The PDK used here is ASAP7 with modified .lib files: the timing, capacitance and power values were changed, while the .lef, .gds and wire RC files are unchanged. All results below are for the modified .lib, and differ from what the original PDK gives.

`src/rtl/stepper_move_ctrl.sv`:
```
// Trapezoidal step scheduler ahead of the phase FSM: ramps the step interval from
// START_PERIOD down to MIN_PERIOD, cruises, then ramps back up over the same step count.
module stepper_move_ctrl #(
  parameter int unsigned PER_W        = 16,
  parameter int unsigned STEP_W       = 16,
  parameter int unsigned START_PERIOD = 64,
  parameter int unsigned MIN_PERIOD   = 8,
  parameter int unsigned RAMP_DEC     = 4
) (
  input  logic              SYS_CLK,
  input  logic              FSM_A_RESET,
  input  logic              cmd_valid,
  output logic              cmd_ready,
  input  logic              cmd_dir,
  input  logic [STEP_W-1:0] cmd_steps,
  input  logic              abort,
  output logic              step_pulse,
  output logic              dir_out,
  output logic              busy,
  output logic              done,
  output logic              aborted,
  output logic [STEP_W-1:0] steps_left,
  output logic [PER_W-1:0]  cur_period
);

  typedef enum logic [2:0] {S_IDLE, S_ACCEL, S_CRUISE, S_DECEL, S_DONE} state_t;

  localparam logic [PER_W-1:0] START_P = PER_W'(START_PERIOD);
  localparam logic [PER_W-1:0] MIN_P   = PER_W'(MIN_PERIOD);
  localparam logic [PER_W:0]   START_X = (PER_W+1)'(START_PERIOD);
  localparam logic [PER_W:0]   MIN_X   = (PER_W+1)'(MIN_PERIOD);
  localparam logic [PER_W:0]   RAMP_X  = (PER_W+1)'(RAMP_DEC);

  state_t              state_q;
  logic [PER_W-1:0]    cnt_q;
  logic [PER_W-1:0]    period_q;
  logic [STEP_W-1:0]   accel_q;
  logic [STEP_W-1:0]   steps_q;
  logic                dir_q;
  logic                done_q;
  logic                aborted_q;
  logic                busy_q;
  logic                ready_q;

  logic                expire;
  logic [STEP_W-1:0]   steps_d;
  logic [PER_W:0]      per_up;
  logic [PER_W:0]      per_dn;
  logic [PER_W-1:0]    up_sat;
  logic [PER_W-1:0]    dn_sat;

  // Ramp arithmetic carries one extra bit so neither direction can wrap before clamping.
  always_comb begin
    per_up  = {1'b0, period_q} + RAMP_X;
    per_dn  = {1'b0, period_q} - RAMP_X;
    up_sat  = (per_up > START_X) ? START_P : per_up[PER_W-1:0];
    dn_sat  = (per_dn[PER_W] || (per_dn < MIN_X)) ? MIN_P : per_dn[PER_W-1:0];
    steps_d = steps_q - STEP_W'(1);
    expire  = busy_q && (cnt_q == PER_W'(1));
  end

  // Abort wins over a coinciding expiry, so the strobe is masked in that same cycle.
  assign step_pulse = expire && !abort;
  assign cmd_ready  = ready_q;
  assign dir_out    = dir_q;
  assign busy       = busy_q;
  assign done       = done_q;
  assign aborted    = aborted_q;
  assign steps_left = steps_q;
  assign cur_period = period_q;

  always_ff @(posedge SYS_CLK or posedge FSM_A_RESET) begin
    if (FSM_A_RESET) begin
      state_q   <= S_IDLE;
      cnt_q     <= START_P;
      period_q  <= START_P;
      accel_q   <= '0;
      steps_q   <= '0;
      dir_q     <= 1'b0;
      done_q    <= 1'b0;
      aborted_q <= 1'b0;
      busy_q    <= 1'b0;
      ready_q   <= 1'b1;
    end else begin
      case (state_q)
        S_IDLE: begin
          if (cmd_valid) begin
            dir_q     <= cmd_dir;
            steps_q   <= cmd_steps;
            cnt_q     <= START_P;
            period_q  <= START_P;
            accel_q   <= '0;
            aborted_q <= 1'b0;
            ready_q   <= 1'b0;
            if (cmd_steps == '0) begin
              state_q <= S_DONE;
              done_q  <= 1'b1;
            end else begin
              state_q <= S_ACCEL;
              busy_q  <= 1'b1;
            end
          end
        end
        S_ACCEL, S_CRUISE, S_DECEL: begin
          if (abort) begin
            state_q   <= S_DONE;
            done_q    <= 1'b1;
            aborted_q <= 1'b1;
            busy_q    <= 1'b0;
          end else if (expire) begin
            steps_q <= steps_d;
            if (steps_d == '0) begin
              state_q <= S_DONE;
              done_q  <= 1'b1;
              busy_q  <= 1'b0;
              cnt_q   <= period_q;
            end else if (steps_d <= accel_q) begin
              // Remaining steps now match the ramp-up length: mirror it on the way down.
              state_q  <= S_DECEL;
              period_q <= up_sat;
              cnt_q    <= up_sat;
            end else if (state_q == S_ACCEL) begin
              period_q <= dn_sat;
              cnt_q    <= dn_sat;
              accel_q  <= accel_q + STEP_W'(1);
              if (dn_sat == MIN_P) state_q <= S_CRUISE;
            end else begin
              cnt_q <= period_q;
            end
          end else begin
            cnt_q <= cnt_q - PER_W'(1);
          end
        end
        S_DONE: begin
          state_q <= S_IDLE;
          done_q  <= 1'b0;
          ready_q <= 1'b1;
        end
        default: begin
          state_q <= S_IDLE;
          done_q  <= 1'b0;
          busy_q  <= 1'b0;
          ready_q <= 1'b1;
        end
      endcase
    end
  end

endmodule

```
`config.mk`:
```
export PLATFORM = asap7
export DESIGN_NAME = stepper_move_ctrl
export DESIGN_NICKNAME = d
export VERILOG_FILES = /design/src/rtl/stepper_move_ctrl.sv
export SDC_FILE = /design/constraint.sdc
export NUM_CORES = 1
export LEC_CHECK = 0
export ABC_CLOCK_PERIOD_IN_PS = 1420
export BUFFER_PORTS_ARGS = -buffer_cell BUFx2_ASAP7_75t_R
export CORE_MARGIN = 1
export CORE_UTILIZATION = 40
export CORNER = WC
export CTS_CLUSTER_SIZE = 25
export DETAILED_ROUTE_END_ITERATION = 8
export SETUP_SLACK_MARGIN = 2.0
export SLEW_MARGIN = 15
export SYNTH_ARGS = -nofsm -noshare
export SYNTH_HDL_FRONTEND = slang
export SYNTH_SLANG_ARGS = --single-unit
export WC_NLDM_LIB_FILES = /design/modified/asap7sc7p5t_AO_RVT_SS_nldm_211120.lib /design/modified/asap7sc7p5t_INVBUF_RVT_SS_nldm_220122.lib /design/modified/asap7sc7p5t_OA_RVT_SS_nldm_211120.lib /design/modified/asap7sc7p5t_SIMPLE_RVT_SS_nldm_211120.lib /design/modified/asap7sc7p5t_SEQ_RVT_SS_nldm_220123.lib
```
`constraint.sdc`:
```
# times in ps, capacitances in fF
create_clock -name SYS_CLK -period 1420 [get_ports SYS_CLK]
set_input_delay 284 -clock SYS_CLK [delete_from_list [all_inputs] [get_ports SYS_CLK]]
set_output_delay 284 -clock SYS_CLK [all_outputs]
set_load 5 [all_outputs]
```
`asap7_excerpts/config.mk`:
```
# From asap7/config.mk (excerpt)
# The design's config.mk overrides what is set with ?=.
export DONT_USE_CELLS          = *x1p*_ASAP7* *xp*_ASAP7*
export DONT_USE_CELLS          += SDF* ICG*
export IO_PLACER_H             ?= M4
export IO_PLACER_V             ?= M5
export MIN_ROUTING_LAYER       ?= M2
export MIN_CLK_ROUTING_LAYER   ?= M4
export MAX_ROUTING_LAYER       ?= M7
```
`asap7_excerpts/tech.lef`:
```
# From asap7/lef/asap7_tech_1x_201209.lef (excerpt)
LAYER M2
  TYPE ROUTING ;
  DIRECTION HORIZONTAL ;
  WIDTH 0.018 ;
  PITCH 0.045 0.036 ;
END M2
LAYER M3
  TYPE ROUTING ;
  DIRECTION VERTICAL ;
  PITCH 0.036 ;
  WIDTH 0.018 ;
END M3
LAYER M4
  TYPE ROUTING ;
  DIRECTION HORIZONTAL ;
  PITCH 0.048 ;
  WIDTH 0.024 ;
END M4
LAYER M5
  TYPE ROUTING ;
  DIRECTION VERTICAL ;
  PITCH 0.048 ;
  WIDTH 0.024 ;
END M5
LAYER M6
  TYPE ROUTING ;
  DIRECTION HORIZONTAL ;
  PITCH 0.064 ;
  WIDTH 0.032 ;
END M6
LAYER M7
  TYPE ROUTING ;
  DIRECTION VERTICAL ;
  PITCH 0.064 ;
  WIDTH 0.032 ;
  TYPE ROUTING ;
  DIRECTION VERTICAL ;
END M7
# From asap7/lef/asap7sc7p5t_28_R_1x_220121a.lef (excerpt)
SITE asap7sc7p5t
  CLASS CORE ;
  SIZE 0.054 BY 0.270 ;
END asap7sc7p5t
```
`asap7_excerpts/setRC.tcl`:
```
# From asap7/setRC.tcl (excerpt)
# Resistance in kohm and capacitance in fF, per um of wire. Final timing uses extracted values instead.
set_layer_rc -layer M2 -resistance 4.62311E-02 -capacitance 1.84542E-01
set_layer_rc -layer M3 -resistance 3.63251E-02 -capacitance 1.53955E-01
set_layer_rc -layer M4 -resistance 2.03083E-02 -capacitance 1.89434E-01
set_layer_rc -layer M5 -resistance 1.93005E-02 -capacitance 1.71593E-01
set_layer_rc -layer M6 -resistance 1.18619E-02 -capacitance 1.76146E-01
set_layer_rc -layer M7 -resistance 1.25311E-02 -capacitance 1.47030E-01
set_wire_rc -signal -resistance 3.23151E-02 -capacitance 1.73323E-01
set_wire_rc -clock -resistance 5.13971E-02 -capacitance 1.44549E-01
```
`asap7_excerpts/modified/cells.lib`:
```
/* modified .lib (not the original values) */
/* An excerpt, not the whole library; the values are the modified ones that the flow read. Cells:
   for some kinds of gate, the type with the most total area after synthesis (run 1). Some cells of
   the worst setup path after synthesis (run 1) are included. Some of that path's arcs have their
   delay table, with only the index points near the path's slews and loads. Further tables are
   examples, with their first few index points only. All files have the units and conditions of the
   first. Everything else is left out. */
/* /design/modified/asap7sc7p5t_AO_RVT_SS_nldm_211120.lib (modified) */
library (asap7sc7p5t_AO_RVT_SS_nldm_211120) {
  delay_model : table_lookup;
  capacitive_load_unit (1,ff);
  leakage_power_unit : "1pW";
  time_unit : "1ps";
  voltage_unit : "1V";
  input_threshold_pct_fall : 50;
  input_threshold_pct_rise : 50;
  nom_voltage : 0.63;
  output_threshold_pct_fall : 50;
  output_threshold_pct_rise : 50;
  slew_lower_threshold_pct_fall : 10;
  slew_lower_threshold_pct_rise : 10;
  slew_upper_threshold_pct_fall : 90;
  slew_upper_threshold_pct_rise : 90;
  lu_table_template (delay_template_7x7_x1) {
    variable_1 : input_net_transition;
    variable_2 : total_output_net_capacitance;
  }
  power_lut_template (power_template_7x7_x1) {
    variable_1 : input_transition_time;
    variable_2 : total_output_net_capacitance;
  }
  cell (AO21x1_ASAP7_75t_R) {
    area : 0.08748;
    leakage_power () {
      value : 3286.87;
    }
    pin (Y) {
      direction : output;
      function : "(A1 * A2) + (B)";
      timing () {
        related_pin : "A1";
        timing_sense : positive_unate;
        timing_type : combinational;
        cell_rise (delay_template_7x7_x1) {
          index_1 ("5, 10");
          index_2 ("0.72, 1.44, 2.88");
          values ( \
            "22.8133, 27.6678, 36.6117", \
            "23.9807, 28.8381, 37.7807" \
          );
        }
      }
      internal_power () {
        related_pin : "B";
        when : "(!A1 * !A2)";
        rise_power (power_template_7x7_x1) {
          index_1 ("5, 10, 20");
          index_2 ("0.72, 1.44");
          values ( \
            "0.120548, 0.124503", \
            "0.117057, 0.121164", \
            "0.110636, 0.114271" \
          );
        }
      }
    }
    pin (A1) {
      direction : input;
      capacitance : 0.648278;
    }
    pin (A2) {
      direction : input;
      capacitance : 0.665598;
    }
    pin (B) {
      direction : input;
      capacitance : 0.666718;
    }
  }
}
/* /design/modified/asap7sc7p5t_INVBUF_RVT_SS_nldm_220122.lib (modified) */
library (asap7sc7p5t_INVBUF_RVT_SS_nldm_211120) {
  lu_table_template (delay_template_7x7_x1) {
    variable_1 : input_net_transition;
    variable_2 : total_output_net_capacitance;
  }
  cell (BUFx2_ASAP7_75t_R) {
    area : 0.0729;
    leakage_power () {
      value : 3074.02;
    }
    pin (Y) {
      direction : output;
      function : "A";
      timing () {
        related_pin : "A";
        timing_sense : positive_unate;
        timing_type : combinational;
        cell_rise (delay_template_7x7_x1) {
          index_1 ("5, 10");
          index_2 ("1.44, 2.88");
          values ( \
            "21.7223, 26.4373", \
            "23.4107, 28.1468" \
          );
        }
      }
    }
    pin (A) {
      direction : input;
      capacitance : 0.57741;
    }
  }
  cell (INVx1_ASAP7_75t_R) {
    area : 0.04374;
    leakage_power () {
      value : 1463.82;
    }
    pin (Y) {
      direction : output;
      function : "!A";
      timing () {
        related_pin : "A";
        timing_sense : negative_unate;
        timing_type : combinational;
        cell_rise (delay_template_7x7_x1) {
          index_1 ("5, 10");
          index_2 ("0.72, 1.44, 2.88");
          values ( \
            "5.46482, 8.04282, 13.1333", \
            "6.43803, 9.03381, 14.1301" \
          );
        }
      }
    }
    pin (A) {
      direction : input;
      capacitance : 0.648218;
    }
  }
}
/* /design/modified/asap7sc7p5t_OA_RVT_SS_nldm_211120.lib (modified) */
library (asap7sc7p5t_OA_RVT_SS_nldm_211120) {
  lu_table_template (delay_template_7x7_x1) {
    variable_1 : input_net_transition;
    variable_2 : total_output_net_capacitance;
  }
  cell (OA21x2_ASAP7_75t_R) {
    area : 0.10206;
    leakage_power () {
      value : 3444.04;
    }
    pin (Y) {
      direction : output;
      function : "(A1 * B) + (A2 * B)";
      timing () {
        related_pin : "A1";
        timing_sense : positive_unate;
        timing_type : combinational;
        cell_rise (delay_template_7x7_x1) {
          index_1 ("5, 10");
          index_2 ("1.44, 2.88");
          values ( \
            "22.9499, 27.3596", \
            "24.1136, 28.5293" \
          );
        }
      }
    }
    pin (A1) {
      direction : input;
      capacitance : 0.487355;
    }
    pin (A2) {
      direction : input;
      capacitance : 0.515778;
    }
    pin (B) {
      direction : input;
      capacitance : 0.505028;
    }
  }
}
/* /design/modified/asap7sc7p5t_SIMPLE_RVT_SS_nldm_211120.lib (modified) */
library (asap7sc7p5t_SIMPLE_RVT_SS_nldm_211120) {
  lu_table_template (delay_template_7x7_x1) {
    variable_1 : input_net_transition;
    variable_2 : total_output_net_capacitance;
  }
  power_lut_template (power_template_7x7_x1) {
    variable_1 : input_transition_time;
    variable_2 : total_output_net_capacitance;
  }
  cell (AND3x1_ASAP7_75t_R) {
    area : 0.08748;
    leakage_power () {
      value : 1929.98;
    }
    pin (Y) {
      direction : output;
      function : "(A * B * C)";
      timing () {
        related_pin : "A";
        timing_sense : positive_unate;
        timing_type : combinational;
        cell_rise (delay_template_7x7_x1) {
          index_1 ("5, 10, 20");
          index_2 ("0.72, 1.44, 2.88");
          values ( \
            "19.4178, 22.9502, 29.0783", \
            "20.1508, 23.6623, 29.808", \
            "21.8309, 25.3528, 31.4941" \
          );
        }
      }
      internal_power () {
        related_pin : "C";
        rise_power (power_template_7x7_x1) {
          index_1 ("5, 10");
          index_2 ("0.72, 1.44");
          values ( \
            "0.104195, 0.108067", \
            "0.101708, 0.105494" \
          );
        }
      }
    }
    pin (A) {
      direction : input;
      capacitance : 0.691322;
    }
    pin (B) {
      direction : input;
      capacitance : 0.644028;
    }
    pin (C) {
      direction : input;
      capacitance : 0.643032;
    }
  }
  cell (MAJx2_ASAP7_75t_R) {
    area : 0.13122;
    leakage_power () {
      value : 4278.13;
    }
    pin (Y) {
      direction : output;
      function : "(A * B) + (A * C) + (B * C)";
      timing () {
        related_pin : "A";
        timing_sense : positive_unate;
        timing_type : combinational;
        cell_rise (delay_template_7x7_x1) {
          index_1 ("5, 10");
          index_2 ("1.44, 2.88, 5.76");
          values ( \
            "15.5379, 18.4238, 23.4212", \
            "16.2853, 19.1632, 24.1667" \
          );
        }
      }
    }
    pin (A) {
      direction : input;
      capacitance : 0.578115;
    }
    pin (B) {
      direction : input;
      capacitance : 1.08808;
    }
    pin (C) {
      direction : input;
      capacitance : 0.917926;
    }
  }
  cell (NAND2x1_ASAP7_75t_R) {
    area : 0.08748;
    leakage_power () {
      value : 1397.26;
    }
    pin (Y) {
      direction : output;
      function : "(!A) + (!B)";
      timing () {
        related_pin : "A";
        timing_sense : negative_unate;
        timing_type : combinational;
        cell_rise (delay_template_7x7_x1) {
          index_1 ("5, 10, 20");
          index_2 ("0.72, 1.44, 2.88");
          values ( \
            "8.00099, 10.538, 15.5051", \
            "8.87983, 11.4386, 16.4263", \
            "10.7708, 13.314, 18.3019" \
          );
        }
      }
    }
    pin (A) {
      direction : input;
      capacitance : 0.850907;
    }
    pin (B) {
      direction : input;
      capacitance : 0.850488;
    }
  }
  cell (NOR2x1_ASAP7_75t_R) {
    area : 0.08748;
    leakage_power () {
      value : 1636.56;
    }
    pin (Y) {
      direction : output;
      function : "(!A * !B)";
      timing () {
        related_pin : "A";
        timing_sense : negative_unate;
        timing_type : combinational;
        cell_rise (delay_template_7x7_x1) {
          index_1 ("5, 10");
          index_2 ("1.44, 2.88, 5.76, 11.52");
          values ( \
            "16.1775, 24.1803, 40.1112, 71.9147", \
            "17.6274, 25.6632, 41.6155, 73.4444" \
          );
        }
      }
    }
    pin (A) {
      direction : input;
      capacitance : 0.761566;
    }
    pin (B) {
      direction : input;
      capacitance : 0.77408;
    }
  }
  cell (OR3x1_ASAP7_75t_R) {
    area : 0.08748;
    leakage_power () {
      value : 1778.58;
    }
    pin (Y) {
      direction : output;
      function : "(A) + (B) + (C)";
      timing () {
        related_pin : "A";
        timing_sense : positive_unate;
        timing_type : combinational;
        cell_rise (delay_template_7x7_x1) {
          index_1 ("5, 10");
          index_2 ("0.72, 1.44, 2.88");
          values ( \
            "16.1707, 20.2673, 28.1172", \
            "17.6366, 21.7534, 29.6403" \
          );
        }
      }
    }
    pin (A) {
      direction : input;
      capacitance : 0.571146;
    }
    pin (B) {
      direction : input;
      capacitance : 0.531339;
    }
    pin (C) {
      direction : input;
      capacitance : 0.531881;
    }
  }
  cell (TIEHIx1_ASAP7_75t_R) {
    area : 0.04374;
    leakage_power () {
      value : 1.15109;
    }
    pin (H) {
      direction : output;
      function : "1";
    }
  }
  cell (XNOR2x2_ASAP7_75t_R) {
    area : 0.16038;
    leakage_power () {
      value : 6822.32;
    }
    pin (Y) {
      direction : output;
      function : "(A * B) + (!A * !B)";
      timing () {
        related_pin : "A";
        timing_sense : positive_unate;
        timing_type : combinational;
        when : "B";
        cell_rise (delay_template_7x7_x1) {
          index_1 ("5, 10, 20");
          index_2 ("1.44, 2.88");
          values ( \
            "23.2026, 27.4847", \
            "24.1656, 28.4491", \
            "26.0634, 30.3391" \
          );
        }
      }
    }
    pin (A) {
      direction : input;
      capacitance : 0.956322;
    }
    pin (B) {
      direction : input;
      capacitance : 0.910318;
    }
  }
}
/* /design/modified/asap7sc7p5t_SEQ_RVT_SS_nldm_220123.lib (modified) */
library (asap7sc7p5t_SEQ_RVT_SS_nldm_220123) {
  lu_table_template (delay_template_7x7) {
    variable_1 : input_net_transition;
    variable_2 : total_output_net_capacitance;
  }
  power_lut_template (passive_power_template_7x1) {
    variable_1 : input_transition_time;
  }
  cell (DFFASRHQNx1_ASAP7_75t_R) {
    area : 0.37908;
    leakage_power () {
      value : 5766.32;
    }
    pin (QN) {
      direction : output;
      function : "IQN";
      timing () {
        related_pin : "CLK";
        timing_sense : non_unate;
        timing_type : rising_edge;
        cell_rise (delay_template_7x7) {
          index_1 ("5, 10");
          index_2 ("0.72, 1.44");
          values ( \
            "52.0337, 57.6439", \
            "53.3046, 58.925" \
          );
        }
      }
    }
    pin (CLK) {
      direction : input;
      capacitance : 0.4904;
      internal_power () {
        when : "(!D * !RESETN * !SETN * !QN)";
        rise_power (passive_power_template_7x1) {
          index_1 ("5, 10, 20");
          values ( \
            "0.341751, 0.339221, 0.335212" \
          );
        }
      }
    }
    pin (D) {
      direction : input;
      capacitance : 0.596426;
    }
    pin (RESETN) {
      direction : input;
      capacitance : 0.795548;
    }
    pin (SETN) {
      direction : input;
      capacitance : 1.15984;
    }
    ff (IQN,IQNN) {
      clear : "!SETN";
      clocked_on : "CLK";
      next_state : "!D";
      preset : "!RESETN";
    }
  }
}
```
(results with the modified .lib)
Yosys cells after proc, flatten, opt, wreduce, memory -nomap -nowiden --
Index checks and enable logic that the tools add are counted.
Word-level totals: register bits after elaboration 72, bits of input ports 21, output and inout port bits 38, logic and storage cells 105
Operators by class: add/sub/neg operators 5, $lt $le $gt $ge 3, eq/ne operators 19, mux-type cells 48, bitwise operators 2, reductions and logical operators 18
Operators with widths (number):
- $mux W16 | 19
- $pmux W16 S2 | 4
- $logic_not A16 Y1 | 2
- $sub A16 B1 Y16 const B | 2
- $mux W3 | 8
- $ne A2 B2 Y1 const B | 9
- $add A16 B3 Y17 const B | 1
- $gt A17 B7 Y1 const B | 1
- $lt A17 B4 Y1 const B | 1
- $sub A16 B3 Y17 const B | 1
- $add A16 B1 Y16 const B | 1
- $eq A16 B1 Y1 const B | 1
- $eq A16 B4 Y1 const B | 1
- $le A16 B16 Y1 | 1
- $mux W1 | 12
- $reduce_and A4 Y1 | 3
- $ne A5 B5 Y1 const B | 2
- $reduce_and A7 Y1 | 1
- $eq A3 B2 Y1 const B | 2
- $ne A3 B3 Y1 const B | 2
- $pmux W1 S2 | 3
- $pmux W3 S2 | 1
- $reduce_and A3 Y1 | 2
- $reduce_and A5 Y1 | 1
- 11 further kinds | 14

Longest topological paths before layout --
Gate-level depths: netlist (run 1).
depth in word-level cells 12, mapped depth 15, gate-level depth less buffers 11

Worst setup path after synthesis (run 1) --
Ideal clock, no wire load.
kind input to output, start point input abort, end point output step_pulse, data arrival time 318.4 ps, required time 1136.0 ps, setup slack 817.6 ps, stages on the path 1, path buffers 0, path through NOR2x1
On the way: word-level cells in the longest chain between the ends 2
RTL lines:
- start: declaration | RTL line 16 | input logic abort,
- $logic_not A1 Y1 | RTL line 63 | assign step_pulse = expire && !abort;
- $logic_and A1 B1 Y1 | RTL line 63
- end: declaration | RTL line 17 | output logic step_pulse,
Every way passes these cells.

Final worst setup path (run 1) --
start point register steps_q[1] (netlist: steps_left[1]), end point register accel_q[15]
On the way: word-level cells in the longest chain between the ends 4, elaborated cells on any way between the ends 6, those cells by class 1 x add/sub; 1 x order compare; 2 x eq/ne; 2 x reduce/logical
RTL lines:
- start: declaration | RTL line 38 | logic [STEP_W-1:0] steps_q;
- start signal: assignment | RTL line 89 | steps_q <= cmd_steps;
- start signal: assignment | RTL line 111 | steps_q <= steps_d;
- $sub A16 B1 Y16 * | RTL line 58 | steps_d = steps_q - STEP_W'(1);
- $le A16 B16 Y1 / $logic_not A16 Y1 (equally long branches) | RTL line 117, 112
- $ne A2 B2 Y1 (no line)
- $reduce_and A7 Y1 (no line) *
- end signal: assignment | RTL line 125 | accel_q <= accel_q + STEP_W'(1);
- end: declaration | RTL line 37 | logic [STEP_W-1:0] accel_q;
Mark *: on every way between the ends. The rest lies on a longest branch, timed or not. A chain may end at the register's enable or synchronous reset.

Cells and area after synthesis (run 1), for the excerpt's cell types --
Instances and area:
- DFFASRHQNx1 | number 72, area of all instances 27.294 µm²
- AO21x1 | number 56, area of all instances 4.899 µm²
- AND3x1 | number 51, area of all instances 4.461 µm²
- XNOR2x2 | number 25, area of all instances 4.010 µm²
- INVx1 | number 86, area of all instances 3.762 µm²
- NAND2x1 | number 42, area of all instances 3.674 µm²
- OA21x2 | number 33, area of all instances 3.368 µm²
- BUFx2 | number 41, area of all instances 2.989 µm²
- NOR2x1 | number 27, area of all instances 2.362 µm²
- OR3x1 | number 26, area of all instances 2.274 µm²
- MAJx2 | number 1, area of all instances 0.131 µm²
- TIEHIx1 | number 1, area of all instances 0.044 µm²
- types not in the excerpt (34) | number 262, area of all instances 31.391 µm²
- total | number 723, area of all instances 90.658 µm²

Cell delays on the worst setup path before layout (run 1) --
Ideal clock, no wire load.
Start of the path: kind input to output, input arrival 284.0 ps
Arcs:
- NOR2x1 | arc A -> Y, edge in and out fall -> rise, input slew 0.0 ps, load 5.00 fF, cell delay 34.4 ps, arrival at the output 318.4 ps
At the end point: data arrival time 318.4 ps, required time 1136.0 ps, setup slack 817.6 ps

(results with the modified .lib)
==> reports/metrics.cfg, run 1 <==
[hold_path]
hold_path.class = flop to flop

[sta]
grt_setup_unrepaired = no
fin_crit_sh_pct = 47.9
fmax_mhz = 1470
tightest_slew_ps = 222
period_needed_ps = 681
hold_viol = 0
setup_violations = 0
relSlewSlack_pct = 30.6
skew_ps = 7.92
fin_setup_tns_ps = 0
drv_slew = 0

[die]
die_h_microns = 17.1
num_rows = 55
start_util_pct = 40.7
die-area_sq_um = 291
fp.coreArea_sq_um = 223
die_x_microns = 17.1
pin_count = 59

[synthesis]
synthMostInstantiatedCell = INVx1
yosys_most_used_dff = DFFASRHQNx1
synth-seq-cells = 72
ys_seq_area_share_pct = 30.1
yosysUniqueCellTypes = 46
syn_inst = 723
yosys_warnings = 1
synth_top_area_share_pct = 30.1
syn_avg_cell_area_sq_um = 0.125
synth_commonest_cells = INVx1 (86), DFFASRHQNx1 (72), AO21x1 (56), AND3x1 (51), NAND2x1 (42)
synth_largest_area_cell = DFFASRHQNx1
synthesis.area_sq_um = 90.7
ys_top_cells_by_area = DFFASRHQNx1 (30%), AO21x1 (5.4%), AND3x1 (4.9%)
synthArstFlopShare_pct = 100

[grt]
grt_pass1_vias = 6419
grt_pass1_wl_mm = 3.52
gr-total-overflow = 0
track_usage_pct = 9.61
grt_max_degree = 47

[worst_setup_path]
cp_max_fo = 22
crit_arrival_ps = 745
end_kind = flop
path_class = flop to flop
cp.required_ps = 1484
crit_path_start_kind = flop

[clocking]
clk_pin_slew_ps = 35
tritoncts = done
clockBufferDepth = 2
cts-resized-gates = 0
cts_hold_buf = 0
root_buffer = BUFx4
cts_sinks = 72
cts_buffers = 9
htree_levels = 3
cts_setup_buffers = 0
clk_latency_ps = 87

[placed_design]
hpwl_mm = 1.70
io_buffers = 58
dp.cells = 912
gp_congestion = 0.593

[final_layout]
nets = 834
nFillCells = 1219
area_delta_synth_final_pct = 9.20
stdcell_count = 928
drive_gt1_share_pct = 28.6
diodes = 0

[route]
drt-initial-drc-count = 177
vias = 7415
drc = 0
viasPerCell = 7.99
antenna_left = 0
drtPass1Iterations = 4
wl_per_cell_microns = 2.47
drt-total-wl_mm = 2.29

[pwr]
peakVddDrop_v = 0.00121
p_per_area_nw_per_um2 = 4740
leakagePower_uw = 1.59

[outcome]
outcome = finished, final reports clean

[run]
cap_viol_max_count = 0

[area by class of cell]
class,count,area (sq um),area share (%)
multi-input combinational,511,55.1,55.6
sequential,72,27.3,27.6
timing repair buffer,61,4.45,4.49
inverter,86,3.78,3.81
tap,110,3.21,3.24
tie,72,3.15,3.18
clock buffer,14,1.88,1.90
clock inverter,2,0.190,0.191
[registers in the layout, indices dropped and copies added (netlist names)]
signal	count
accel_q	16
cnt_q	16
cur_period	16
steps_left	16
state_q	3
aborted	1
busy	1
cmd_ready	1
dir_out	1
done	1
[routing by layer]
metal  track usage [%]  wire [microns]
M7                   0               0
M6                   0               0
M3                17.8            1070
M5                2.40              54
M2                24.9             958
M4                2.00             210
[final timing paths]
| kind | to | cells past startpoint | start | slack [ps] |
|---|---|---|---|---|
| worst max register to register | accel_q[15]$_DFFE_PP0P_ | 11 | steps_left[1]$_DFFE_PP0P_ | 739 |
| max in group asynchronous | cnt_q[6]$_DFFE_PP1P_ | 3 | FSM_A_RESET | 951 |
| worst min-delay path | cmd_ready$_DFFE_PP1P_ | 1 | cmd_ready$_DFFE_PP1P_ | 65 |
| worst min register to register | cmd_ready$_DFFE_PP1P_ | 1 | cmd_ready$_DFFE_PP1P_ | 65 |
| worst max-delay path | accel_q[15]$_DFFE_PP0P_ | 11 | steps_left[1]$_DFFE_PP0P_ | 739 |
| min in group asynchronous | dir_out$_DFFE_PP0P_ | 2 | FSM_A_RESET | 253 |
[metrics by stage]
stage	power (uW)	setup slack, ps	hold slack [ps]	area, sq um	util (%)
3_5_place_dp	417	735	64.0	96.9	43.5
6_report	470	739	64.9	99.0	44.4
5_1_grt	484	728	67.5	99.0	44.4
4_1_cts	469	745	65.2	99.0	44.4
2_1_floorplan	395	818	60.5	93.8	-
3_3_place_gp	417	744	63.5	96.9	43.5
[power by group]
part	leakage [uW]	switching, uW	internal [uW]
logic	1.31	142	139
registers	0.222	34.5	100
clock network	0.0623	19.8	32.4
[placed cells by master, fill, tap and decap left out, types with 16 or more instances in the layout]
| cell | count |
|---|---|
| AND3x1 | 51 |
| DFFASRHQNx1 | 72 |
| NOR2x1 | 27 |
| XNOR2x2 | 25 |
| OR3x1 | 26 |
| BUFx2 | 61 |
| INVx1 | 85 |
| TIEHIx1 | 72 |
| AND4x1 | 21 |
| AND5x1 | 16 |
| OA21x2 | 33 |
| NAND2x1 | 42 |
| AO21x1 | 56 |
| OA211x2 | 27 |
| AOI21x1 | 32 |
| AND2x2 | 39 |
| OAI21x1 | 21 |
[worst max-delay path, cell delays in order (launching register included)]
cell and delay, ps:
DFFASRHQNx1 102, AND5x2 71, AND4x2 49, AND3x1 25, XNOR2x2 50, OR2x2 34
AOI221x1 28, OA31x2 84, AOI21x1 41, OR5x1 78, OR4x1 61, AOI21x1 19
[cell families after synthesis]
family | Yosys count | share of synthesized area, %
simple gates | 266 | 28.3
fa+ha+maj | 1 | 0.145
buf+inv | 139 | 9.12
other cells | 1 | 0.0482
flops | 72 | 30.1
compound gates | 214 | 27.0
xor+xnor | 30 | 5.31
Power figures use the tool's default switching activity.
==> run 2, diff against run 1 <==
ABC_CLOCK_PERIOD_IN_PS = 610   (was 1420)
clock period = 610 ps   (was 1420 ps; I/O delays follow)
(results with the modified .lib)
==> run 2 against run 1 <==
Against the previous run:
- fmax increased by 14%
- clock skew decreased by 0.50 ps
- register-to-register slack got worse by 720 ps
- setup slack got worse by 720 ps
- non-clock buffer count increased by 34
- global-route usage increased by 0.052 points
- flip-flop and latch count unchanged
- cell count increased by 3.7%
- critical endpoint is now cnt_q[0]$_DFFE_PP0P_
==> reports/metrics.cfg, run 2 (synthesized netlist as in run 1, its figures left out) <==
[worst_setup_path]
reg2reg_depth = 13  ; +2
crit_family = simple AND/OR/NAND/NOR gates
rrSetupSlack_ps = 14  ; -725 ps
r2r-end = cnt_q[0]$_DFFE_PP0P_
critPathBufInv = 2  ; +2
max_stage_delay_ps = 82  ; -20 ps
crit_path_start_kind = flop
worstSetupStartpoint = steps_left[1]$_DFFE_PP0P_
cp_max_fo = 13  ; -41%
cp.required_ps = 676  ; -809 ps
cpMaxStageDelayCell = DFFASRHQNx1
path_class = flop to flop
end_kind = flop
cp_cell_sequence = AND5x2 -> BUFx2 -> AND3x1 -> OR5x1 -> OAI21x1 -> AO32x1 -> OA211x2 -> OA31x2 -> BUFx5 -> NAND2x1 -> OA211x2 -> OR5x1 -> NAND2x1
reg2reg_from = steps_left[1]$_DFFE_PP0P_
crit_arrival_ps = 661  ; -84 ps

[clocking]
cts_buffers = 9  ; unchanged
clk_latency_ps = 88  ; +2 ps
root_buffer = BUFx4
clk_pin_slew_ps = 36  ; +2 ps
cts_sinks = 72  ; unchanged
tritoncts = done
htree_levels = 3  ; unchanged
clockBufferDepth = 2  ; unchanged

[die]
die_h_microns = 17.1  ; unchanged
die_x_microns = 17.1  ; unchanged
num_rows = 55  ; unchanged
start_util_pct = 40.7  ; unchanged
die-area_sq_um = 291  ; unchanged
fp.coreArea_sq_um = 223  ; unchanged
pin_count = 59  ; unchanged

[hold_path]
hold_path.class = flop to flop
hp-start = state_q[0]$_DFFE_PP0P_
hold_end = state_q[0]$_DFFE_PP0P_
hold_depth = 1  ; unchanged

[final_layout]
drive_gt1_share_pct = 31.5  ; +2.8 points
seq_area_sq_um = 27.3  ; unchanged
diodes = 0  ; unchanged
final_common_cell = BUFx2
area_delta_synth_final_pct = 11.7
multiInputGateArea_sq_um = 55.1  ; unchanged
stdcell_count = 962  ; +3.7%
final_cell_mix = BUFx2 (93), INVx1 (85), DFFASRHQNx1 (72), TIEHIx1 (72), AO21x1 (56)
nets = 868  ; +4.1%
nFillCells = 1235  ; +1.3%

[sta]
grt_setup_unrepaired = no
fmax_mhz = 1680  ; +14%
relSlewSlack_pct = 30.4  ; -0.22 points
setup_slack_ps = 14.5  ; -725 ps
drv_slew = 0  ; unchanged
skew_ps = 7.42  ; -0.498 ps
fin_setup_tns_ps = 0  ; unchanged
tightest_slew_ps = 223  ; +0.712 ps
fin_crit_sh_pct = 97.6  ; +50 points
timing.hold.ws_ps = 64.7  ; -0.169 ps
hold_viol = 0  ; unchanged
period_needed_ps = 596  ; -85.3 ps
setup_violations = 0  ; unchanged

[grt]
grt_max_degree = 48  ; +2.1%
track_usage_pct = 9.67  ; +0.052 points
grt_pass1_wl_mm = 3.51  ; -0.11%
gr-total-overflow = 0  ; unchanged
grt_pass1_vias = 6478  ; +0.92%

[placed_design]
hpwl_mm = 1.77  ; +4.0%
dp.cells = 941  ; +3.2%
place_ws_ps = 13.8  ; -721 ps
gp_congestion = 0.591  ; -0.34%
io_buffers = 58  ; unchanged

[route]
drt-total-wl_mm = 2.33  ; +1.5%
drtPass1Iterations = 3  ; -1
drt-initial-drc-count = 178  ; +0.56%
vias = 7595  ; +2.4%
antenna_left = 0  ; unchanged
drc = 0  ; unchanged
viasPerCell = 7.90  ; -1.2%
wl_per_cell_microns = 2.42  ; -2.1%

[run]
cap_viol_max_count = 0  ; unchanged

[pwr]
leakagePower_uw = 1.66  ; +4.0%
peakVddDrop_v = 0.00292  ; +140%
p_per_area_nw_per_um2 = 10900  ; +130%

[outcome]
outcome = finished, final reports clean

run 2: changes by cell type in the layout (fill, tap and decap cells not counted), sizes merged:
| cell | delta |
|---|---|
| BUF | +32 |
| INV | +2 |
run 2: cell type report:
cell class / instances / area share [%]
inverters: 86 / 3.73
repair buffers: 95 / 6.92
multi-input cells: 511 / 54.4
clock inverters: 4 / 0.302
flip-flops and latches: 72 / 27.0
clock buffers: 12 / 1.45
tie cells: 72 / 3.11
well taps: 110 / 3.17
run 2: worst max path at each step:
stage | endpoint | slack, ps | cells after the start
2_1_floorplan | cnt_q[6]$_DFFE_PP1P_ | 54 | 14
3_3_place_gp | cnt_q[0]$_DFFE_PP0P_ | 17 | 13
3_5_place_dp | accel_q[15]$_DFFE_PP0P_ | 14 | 12
4_1_cts | cnt_q[0]$_DFFE_PP0P_ | 9 | 13
5_1_grt | cnt_q[0]$_DFFE_PP0P_ | 4 | 13
6_report | cnt_q[0]$_DFFE_PP0P_ | 14 | 13
run 2: what timing repair did:
action | in CTS | in global routing
gates resized for setup | 0 | 0
endpoints found under the setup margin | 0 | 3
hold buffers | 0 | 0
setup buffers | 0 | 5
run 2: stage by stage:
step	total power, uW	area [sq um]	util [%]
after global placement	1000	99.1	44.5
final	1110	101	45.4
after detailed placement	999	99.1	44.5
after floorplan	918	93.8	-
after CTS	1100	101	45.3
after global routing	1140	101	45.4
run 2: layer usage:
layer | track usage [%] | wire [microns]
M2 | 24.9 | 964
M3 | 18.3 | 1080
M4 | 2.10 | 228
M5 | 2.06 | 52
M6 | 0 | 0
M7 | 0 | 0
run 2: report_power, final:
part           switching (uW)  total, uW  internal, uW
logic                     364        713           348
registers                55.2        289           234
clock network            46.5        106          59.1
total                     465       1110           641
